--- src/rtl/parity_serial_rx_pkg.sv ---
// Shared types and constants for the parity serial receiver.
package parity_pkg;
   localparam int FRAME_BITS      = 9;
   localparam int DATA_BITS       = 8;
   localparam int DEFAULT_TIMEOUT = 64;

   typedef enum logic [2:0] {
      IDLE, SHIFT, PBIT, LAUNCH, WAIT_HI, WAIT_LO, CHECK, DONE
   } rx_state_t;
endpackage

--- src/rtl/parity_serial_rx_if.sv ---
// Serial input, parity-checker handshake and frame result signals of the receiver.
interface parity_serial_rx_if;
   import parity_pkg::*;

   logic                 ser_in;
   logic                 ser_valid;
   logic                 ser_sof;
   logic                 chk_busy;
   logic                 chk_odd;
   logic                 chk_even;
   logic [DATA_BITS-1:0] chk_data;
   logic                 chk_start;
   logic [DATA_BITS-1:0] rx_data;
   logic                 rx_valid;
   logic                 rx_ok;
   logic                 rx_timeout;
   logic                 overrun;

   modport master (
      output ser_in, ser_valid, ser_sof, chk_busy, chk_odd, chk_even,
      input  chk_data, chk_start, rx_data, rx_valid, rx_ok, rx_timeout, overrun
   );

   modport slave (
      input  ser_in, ser_valid, ser_sof, chk_busy, chk_odd, chk_even,
      output chk_data, chk_start, rx_data, rx_valid, rx_ok, rx_timeout, overrun
   );
endinterface

--- src/rtl/parity_serial_rx_shifter.sv ---
// LSB-first deserializer: data byte, bit counter and parity-bit capture.
module parity_rx_shifter
   import parity_pkg::*;
(
   input  logic                 clk,
   input  logic                 rst,
   input  logic                 ser_in,
   input  logic                 load_first,
   input  logic                 shift_en,
   input  logic                 par_en,
   output logic [DATA_BITS-1:0] data,
   output logic                 par_bit,
   output logic                 last_bit
);
   localparam int CNT_W = $clog2(FRAME_BITS);
   localparam int IDX_W = $clog2(DATA_BITS);

   logic [CNT_W-1:0] bit_cnt;

   // A new start bit wipes any partial byte so a restarted frame never mixes old bits.
   always_ff @(posedge clk) begin
      if (rst) begin
         data    <= '0;
         bit_cnt <= '0;
         par_bit <= 1'b0;
      end else if (load_first) begin
         data    <= DATA_BITS'(ser_in);
         bit_cnt <= CNT_W'(1);
      end else if (shift_en) begin
         data[bit_cnt[IDX_W-1:0]] <= ser_in;
         bit_cnt                  <= bit_cnt + CNT_W'(1);
      end else if (par_en) begin
         par_bit <= ser_in;
         bit_cnt <= '0;
      end
   end

   assign last_bit = (bit_cnt == CNT_W'(DATA_BITS - 1));
endmodule

--- src/rtl/parity_serial_rx.sv ---
// Serial frame receiver that hands each byte to an external parity checker.
// Optional PARITY_RX_ERRCNT_EN adds a saturating err_cnt of failed frames.
module parity_serial_rx
   import parity_pkg::*;
#(
   parameter bit PARITY_ODD = 1'b0,
   parameter int TIMEOUT    = DEFAULT_TIMEOUT
) (
   input logic               clk,
   input logic               rst,
   parity_serial_rx_if.slave bus
`ifdef PARITY_RX_ERRCNT_EN
   ,
   output logic [7:0]        err_cnt
`endif
);
   localparam int TW = $clog2(TIMEOUT + 1);

   rx_state_t            state;
   logic [TW-1:0]        tcnt;
   logic                 sof_hit;
   logic                 load_first;
   logic                 shift_en;
   logic                 par_en;
   logic                 timed_out;
   logic [DATA_BITS-1:0] sh_data;
   logic                 par_bit;
   logic                 last_bit;

   assign sof_hit   = bus.ser_valid && bus.ser_sof;
   assign timed_out = (tcnt == TW'(TIMEOUT));

   always_comb begin
      load_first = 1'b0;
      shift_en   = 1'b0;
      par_en     = 1'b0;
      case (state)
         IDLE:  load_first = sof_hit;
         SHIFT: begin
            load_first = sof_hit;
            shift_en   = bus.ser_valid && !bus.ser_sof;
         end
         PBIT:  begin
            load_first = sof_hit;
            par_en     = bus.ser_valid && !bus.ser_sof;
         end
         default: ;
      endcase
   end

   parity_rx_shifter u_shifter (
      .clk        (clk),
      .rst        (rst),
      .ser_in     (bus.ser_in),
      .load_first (load_first),
      .shift_en   (shift_en),
      .par_en     (par_en),
      .data       (sh_data),
      .par_bit    (par_bit),
      .last_bit   (last_bit)
   );

   // Each wait state restarts tcnt; a stalled checker still yields a DONE strobe flagged as timeout.
   always_ff @(posedge clk) begin
      if (rst) begin
         state          <= IDLE;
         tcnt           <= '0;
         bus.chk_data   <= '0;
         bus.chk_start  <= 1'b0;
         bus.rx_data    <= '0;
         bus.rx_valid   <= 1'b0;
         bus.rx_ok      <= 1'b0;
         bus.rx_timeout <= 1'b0;
         bus.overrun    <= 1'b0;
      end else begin
         bus.chk_start <= 1'b0;
         bus.rx_valid  <= 1'b0;
         case (state)
            IDLE: if (sof_hit) state <= SHIFT;
            SHIFT: begin
               if (sof_hit)
                  bus.overrun <= 1'b1;
               else if (bus.ser_valid && last_bit)
                  state <= PBIT;
            end
            PBIT: begin
               if (sof_hit) begin
                  bus.overrun <= 1'b1;
                  state       <= SHIFT;
               end else if (bus.ser_valid) begin
                  bus.chk_data  <= sh_data;
                  bus.chk_start <= 1'b1;
                  state         <= LAUNCH;
               end
            end
            LAUNCH: begin
               tcnt  <= '0;
               state <= WAIT_HI;
            end
            WAIT_HI, WAIT_LO: begin
               if ((state == WAIT_HI) && bus.chk_busy) begin
                  tcnt  <= '0;
                  state <= WAIT_LO;
               end else if ((state == WAIT_LO) && !bus.chk_busy) begin
                  state <= CHECK;
               end else if (timed_out) begin
                  bus.rx_data    <= sh_data;
                  bus.rx_ok      <= 1'b0;
                  bus.rx_timeout <= 1'b1;
                  bus.rx_valid   <= 1'b1;
                  state          <= DONE;
               end else begin
                  tcnt <= tcnt + TW'(1);
               end
            end
            CHECK: begin
               bus.rx_data    <= sh_data;
               bus.rx_ok      <= (par_bit == (bus.chk_odd ^ PARITY_ODD)) && (bus.chk_odd ^ bus.chk_even);
               bus.rx_timeout <= 1'b0;
               bus.rx_valid   <= 1'b1;
               state          <= DONE;
            end
            DONE:    state <= IDLE;
            default: state <= IDLE;
         endcase
         if (bus.ser_valid && (state inside {LAUNCH, WAIT_HI, WAIT_LO, CHECK, DONE}))
            bus.overrun <= 1'b1;
      end
   end

`ifdef PARITY_RX_ERRCNT_EN
   always_ff @(posedge clk) begin
      if (rst)
         err_cnt <= 8'd0;
      else if ((state == DONE) && !bus.rx_ok && (err_cnt != 8'hFF))
         err_cnt <= err_cnt + 8'd1;
   end
`endif
endmodule
--- src/flat_wrapper.sv ---
// flat-port wrapper written by rule: the top's interface ports become plain ports
module parity_serial_rx_flat import parity_pkg::*;
#(
   parameter bit PARITY_ODD = 1'b0,
   parameter int TIMEOUT    = DEFAULT_TIMEOUT
)
  (clk, rst, bus_ser_in, bus_ser_valid, bus_ser_sof, bus_chk_busy, bus_chk_odd, bus_chk_even, bus_chk_data, bus_chk_start, bus_rx_data, bus_rx_valid, bus_rx_ok, bus_rx_timeout, bus_overrun);
  parity_serial_rx_if bus_i ();
  input logic clk;
  input logic rst;
  input wire logic [$bits(bus_i.ser_in)-1:0] bus_ser_in;
  input wire logic [$bits(bus_i.ser_valid)-1:0] bus_ser_valid;
  input wire logic [$bits(bus_i.ser_sof)-1:0] bus_ser_sof;
  input wire logic [$bits(bus_i.chk_busy)-1:0] bus_chk_busy;
  input wire logic [$bits(bus_i.chk_odd)-1:0] bus_chk_odd;
  input wire logic [$bits(bus_i.chk_even)-1:0] bus_chk_even;
  output wire logic [$bits(bus_i.chk_data)-1:0] bus_chk_data;
  output wire logic [$bits(bus_i.chk_start)-1:0] bus_chk_start;
  output wire logic [$bits(bus_i.rx_data)-1:0] bus_rx_data;
  output wire logic [$bits(bus_i.rx_valid)-1:0] bus_rx_valid;
  output wire logic [$bits(bus_i.rx_ok)-1:0] bus_rx_ok;
  output wire logic [$bits(bus_i.rx_timeout)-1:0] bus_rx_timeout;
  output wire logic [$bits(bus_i.overrun)-1:0] bus_overrun;
  assign bus_i.ser_in = bus_ser_in;
  assign bus_i.ser_valid = bus_ser_valid;
  assign bus_i.ser_sof = bus_ser_sof;
  assign bus_i.chk_busy = bus_chk_busy;
  assign bus_i.chk_odd = bus_chk_odd;
  assign bus_i.chk_even = bus_chk_even;
  assign bus_chk_data = bus_i.chk_data;
  assign bus_chk_start = bus_i.chk_start;
  assign bus_rx_data = bus_i.rx_data;
  assign bus_rx_valid = bus_i.rx_valid;
  assign bus_rx_ok = bus_i.rx_ok;
  assign bus_rx_timeout = bus_i.rx_timeout;
  assign bus_overrun = bus_i.overrun;
  parity_serial_rx #(.PARITY_ODD(PARITY_ODD), .TIMEOUT(TIMEOUT)) u_core (.clk(clk), .rst(rst), .bus(bus_i));
endmodule
--- config.mk ---
export PLATFORM = asap7
export DESIGN_NAME = parity_serial_rx_flat
export DESIGN_NICKNAME = d
export VERILOG_FILES = /design/src/rtl/parity_serial_rx_pkg.sv /design/src/rtl/parity_serial_rx_if.sv /design/src/rtl/parity_serial_rx_shifter.sv /design/src/rtl/parity_serial_rx.sv /design/src/flat_wrapper.sv
export SDC_FILE = /design/constraint.sdc
export NUM_CORES = 1
export LEC_CHECK = 0
export BUFFER_PORTS_ARGS = -buffer_cell BUFx4_ASAP7_75t_R
export CORE_ASPECT_RATIO = 1.2
export CORE_UTILIZATION = 23
export CORNER = TC
export DETAILED_ROUTE_END_ITERATION = 8
export SKIP_LAST_GASP = 1
export SLEW_MARGIN = 20
export SYNTH_ARGS = -nofsm -noshare
export SYNTH_HDL_FRONTEND = slang
export SYNTH_SLANG_ARGS = --single-unit
--- constraint.sdc ---
# times in ps, capacitances in fF
create_clock -name clk -period 345 [get_ports clk]
set_input_delay 17.25 -clock clk [delete_from_list [all_inputs] [get_ports clk]]
set_output_delay 17.25 -clock clk [all_outputs]
set_load 1 [all_outputs]
Word-level counts from Yosys, hierarchy flattened

Cells that the tools add are included.

Register bits after elaboration: 44
Bits of input ports: 8
Output and inout port bits: 21
Logic and storage cells: 117

$add $sub $neg: 2
Order comparisons: 2
Eq/ne operators: 20
Multiplexer cells: 44
Bitwise gates (word level): 5
Reductions and logical operators: 30

Operators by type and width:

| cell                | number |
|---|---|
| $mux 3              | 8 |
| $mux 8              | 3 |
| $mux 7              | 3 |
| $pmux 3 s7          | 1 |
| $mux 1              | 20 |
| $pmux 8 s2          | 1 |
| $pmux 7 s2          | 1 |
| $eq 3x3->1 const B  | 4 |
| $reduce_bool 2->1   | 6 |
| $reduce_and 3->1    | 3 |
| $bwmux 8            | 1 |
| $logic_and 1x1->1   | 8 |
| $mux 4              | 2 |
| $add 7x1->7 const B | 1 |
| $eq 7x7->1 const B  | 1 |
| $eq 3x2->1 const B  | 2 |
| $ne 2x1->1 const B  | 3 |
| $ne 2x2->1 const B  | 3 |
| $ne 3x2->1 const B  | 2 |
| $pmux 1 s2          | 3 |
| $reduce_or 2->1     | 3 |
| $reduce_or 3->1     | 2 |
| $reduce_and 5->1    | 1 |
| $reduce_bool 5->1   | 1 |
| other kinds (16)    | 20 |

Longest topological paths before layout

Depth after elaboration: 7
Depth in mapped cells: 7
Mapped depth without buffers: 5

By module

A second synthesis with hierarchy kept.

Cell total of the unflattened synthesis: 269
Area total of the unflattened synthesis: 33.286 sq um

Modules (own cells, without submodules):

| module            | times used | cells an instance | area each (sq um) | sequential area each (sq um) |
|---|---|---|---|---|
| parity_serial_rx  | 1          | 188               | 22.818            | 9.040 |
| parity_rx_shifter | 1          | 81                | 10.468            | 3.791 |

Least setup slack after synthesis

Ideal clock, no wire load.

Kind: reg-to-reg
From: register u_core.state[1]
To: register u_core.u_shifter.data[3]
Setup time: 20.2 ps
Arrival: 236.8 ps
Required time: 324.8 ps
Path slack: 88.1 ps
Cell stages (with the launch flop): 8
Buffers on the path: 2
Period minus slack after synthesis: 256.9 ps
Cell sequence: DFFHQNx1 -> BUFx6f -> INVx2 -> BUFx6f -> OR4x1 -> OR4x1 -> NAND2x1 -> OA211x2

Word-level cells in the longest chain between the ends: 4
Elaborated cells between the ends (all ways): 7
Classes of those cells: eq/ne: 2; mux: 2; reduce/logical: 3

Ends and longest elaborated chain:

| item                                     | RTL line                       | text |
|---|---|---|
| start, declared                          | parity_serial_rx.sv:19         | `rx_state_t state;` |
| start signal, assigned                   | parity_serial_rx.sv:66         | `state <= IDLE;` |
| start signal, assigned                   | parity_serial_rx.sv:79         | `IDLE: if (sof_hit) state <= SHIFT;` |
| start signal, assigned                   | parity_serial_rx.sv:84         | `state <= PBIT;` |
| $eq 3x1->1, or another cell as far along | parity_serial_rx.sv:37         | `case (state)` |
| $reduce_or 3->1 (no source line)         | n/a                            |  |
| $mux 1                                   | parity_serial_rx.sv:37         |  |
| $reduce_or 2->1 (no source line)         | n/a                            |  |
| end signal, assigned                     | parity_serial_rx_shifter.sv:27 | `data <= DATA_BITS'(ser_in);` |
| end signal, assigned by index            | parity_serial_rx_shifter.sv:30 | `data[bit_cnt[IDX_W-1:0]] <= ser_in;` |
| end, declared                            | parity_serial_rx_shifter.sv:11 | `output logic [DATA_BITS-1:0] data,` |

Parallel ways exist; a longest one is shown, timed or not.
A chain may end at the register's enable or synchronous reset.

Worst setup path after layout

From: register u_core.tcnt[0]
To: register u_core.bus.rx_ok (netlist name)

Word-level cells in the longest chain between the ends: 3

Ends and longest elaborated chain:

| item                              | RTL line                | text |
|---|---|---|
| start, declared                   | parity_serial_rx.sv:20  | `logic [TW-1:0] tcnt;` |
| start signal, assigned            | parity_serial_rx.sv:113 | `tcnt <= tcnt + TW'(1);` |
| $eq 7x7->1                        | parity_serial_rx.sv:31  | `assign timed_out = (tcnt == TW'(TIMEOUT));` |
| $ne 2x1->1 (no source line)       | n/a                     |  |
| $reduce_and 4->1 (no source line) | n/a                     |  |

Every way passes these cells.

==> results.py <==
metrics = {
    "worst_setup_path": {
        "crit_slowest_cell": "DFFHQNx1",
        "start_kind": "register",
        "cpPeakStageDelay_ps": 78,
        "required_ps": 400,
        "cp-end-kind": "register",
        "crit_path_cell_trace": "NAND3x1 -> OR5x1 -> AO21x1 -> AO21x1 -> AO32x1",
        "worstSetupPathType": "reg -> reg",
        "critPathMaxFanout": 11,
        "arrival_ps": 344,
        "crit_top_cell": "AO21x1",
    },
    "synth": {
        "synth_top_cell_by_area": "DFFHQNx1",
        "synth-seq-cells": 44,
        "synthesis.area_um2": 33.4,
        "ys_warn_count": 1,
        "postSynthCellCount": 268,
        "syn_nets": 276,
        "synth.distinct_cells": 28,
        "synth_top_area_share_pct": 38.4,
        "synthTopCellsByArea": "DFFHQNx1 (38%), NAND2x1 (6.0%), OA211x2 (5.9%), INVx1 (5.9%), AND3x1 (5.0%)",
        "synth-seq-area-share_pct": 38.4,
        "synth.avg_cell_area_um2": 0.125,
    },
    "route": {
        "routedWlPerCell_um": 1.53,
        "finalWirelength_um": 595,
        "wl_m2_um": 234,
        "wl_m4_um": 40,
        "ant_nets": 0,
        "first_pass_iters": 3,
        "drt_iter0_drc": 52,
        "vias": 2253,
        "vias_per_cell": 5.78,
        "wl_m3_um": 293,
        "drc": 0,
    },
    "clock_network": {
        "root_buffer": "BUFx4",
        "cts_setup_buffers": 0,
        "hold_buffers": 3,
        "clockBufferDepth": 2,
        "clk_latency_ps": 57,
        "cts_tree": "done",
        "cts_max_level": 2,
        "cts_resized": 0,
        "cts.sinks": 44,
        "cts_buffers": 5,
        "clkTransAtPathRegs_ps": 23,
    },
    "placement": {
        "port_buffers": 28,
        "placed_area_um2": 38.0,
        "gp_congestion": 0.522,
        "hpwl_um": 452,
        "dp_slack_ps": 56.7,
    },
    "sta": {
        "rsz0062_at_grt": "no",
        "layout_setup_ws_ps": 55.5,
        "slew_viol_final": 0,
        "fmax_mhz": 3450,
        "skew_ps": 2.73,
        "tns_ps": 0,
        "maxSlewHeadroom_pct": 70.0,
        "tightestPinTransition_ps": 96.1,
        "fin_crit_ps": 289,
        "holdWs_ps": 11.0,
        "finalHoldViolCount": 0,
        "finalSetupViolCount": 0,
        "finalCritPeriodShare_pct": 83.9,
    },
    "finish": {
        "diodes": 0,
        "synthToLayoutAreaGrowth_pct": 16.6,
        "final_util_pct": 27.5,
        "fin_area_um2": 39.0,
        "fill_cells": 638,
        "final_common_cell": "INVx1",
        "final_cell_mix": "INVx1 (45), DFFHQNx1 (44), BUFx4 (33)",
        "drive_gt1_share_pct": 29.6,
        "nNetsFinal": 302,
    },
    "pwr": {
        "p_sw_mw": 0.0892,
        "swShare_pct": 27.9,
        "power_density_nw_per_um2": 8210,
        "power_frac_comb_pct": 20.9,
        "internal_power_mw": 0.231,
        "seq_power_share_pct": 51.6,
        "p_leak_nw": 35.9,
        "p_clk_share_pct": 27.5,
        "peakVddDrop_mv": 2.66,
    },
    "floorplanning": {
        "rows": 48,
        "start_util_pct": 23.5,
        "die_w_um": 13.0,
        "chipHeight_um": 15.2,
        "ioPinCount": 29,
        "dieArea_um2": 198,
        "core-area_um2": 142,
    },
    "grt": {
        "grt_pass1_vias": 2169,
        "grt_max_degree": 19,
        "grt_usage_pct": 3.81,
        "overflow": 0,
        "grt_pass1_wl_um": 983,
    },
    "job": {
        "cap_violations": 0,
    },
    "outcome": {
        "status": "finished, final reports clean",
    },
    "worst_hold_path": {
        "hold_path.class": "in -> reg",
    },
}
[layout make-up]
class | count | area [µm²] | area share [%]
multi-input cells | 160 | 17.0 | 43.5
flip-flops and latches | 44 | 12.8 | 32.9
repair buffers | 37 | 3.60 | 9.23
well taps | 96 | 2.80 | 7.18
inverters | 46 | 2.03 | 5.20
clock buffers | 7 | 0.787 | 2.02
[worst paths after layout]
path | start | to | slack (ps) | cells after the start
worst min register to register | u_core.bus.rx_timeout | u_core.bus.rx_timeout | 60 | 1
worst min-delay path | rst | u_core.state[2] | 11 | 3
worst max-delay path | u_core.tcnt[0] | u_core.bus.rx_ok | 56 | 5
worst max register to register | u_core.tcnt[0] | u_core.bus.rx_ok | 56 | 5
[cell families after synthesis]
kind of cell,after synthesis,share of synthesized area (%)
AO/OA/AOI/OAI,65,23.4
adder cells (fa/ha/maj),1,0.392
flip-flops,44,38.4
AND/OR/NAND/NOR,91,25.5
XOR/XNOR,3,1.44
buffers and inverters,64,10.9
[cells in the mapped netlist, drive strengths merged]
cell / n
AND2: 12
AND3: 19
AND4: 4
AND5: 1
AO21: 17
AO32: 1
AOI21: 9
AOI211: 2
AOI221: 8
BUF: 18
DFFHQN: 44
INV: 46
MAJ: 1
NAND2: 23
NAND3: 2
NOR2: 8
OA21: 6
OA211: 17
OAI21: 5
OR2: 2
OR3: 10
OR4: 9
OR5: 1
XNOR2: 1
XOR2: 2
[state kept, by name, indices dropped and copies added (netlist names), 3 cells and up]
name	count
u_core.bus.chk_data	8
u_core.bus.rx_data	8
u_core.u_shifter.data	8
u_core.tcnt	7
u_core.u_shifter.bit_cnt	4
u_core.state	3
[per-stage QoR]
stage	cells	power (mW)
after global placement	380	0.238
after detailed placement	380	0.238
final	390	0.320
after floorplan	268	0.230
after CTS	390	0.322
after global routing	390	0.330
[power by group through the flow]
stage / clock (mW) / sequential (mW) / combinational, mW
6_report: 0.0881 / 0.165 / 0.0668
5_1_grt: 0.0944 / 0.166 / 0.0704
4_1_cts: 0.0901 / 0.165 / 0.0670
3_5_place_dp: 0 / 0.172 / 0.0662
3_3_place_gp: 0 / 0.172 / 0.0658
2_1_floorplan: 0 / 0.169 / 0.0610
[metal layers]
layer	vias to the layer above	part of all wire, %	GRT usage [%]
M6	0	0	0
M2	1198	39	8.00
M1	956	-	-
M4	22	6.7	1.18
M3	77	49	7.60
M7	-	0	0
M5	0	4.4	1.79
[worst max-delay path: cells and delay by family (launching register included)]
family          cells  cell delay (ps)
compound gates      3              134
flops               1               78
simple gates        2               75
(Power assumes the default switching activity.)
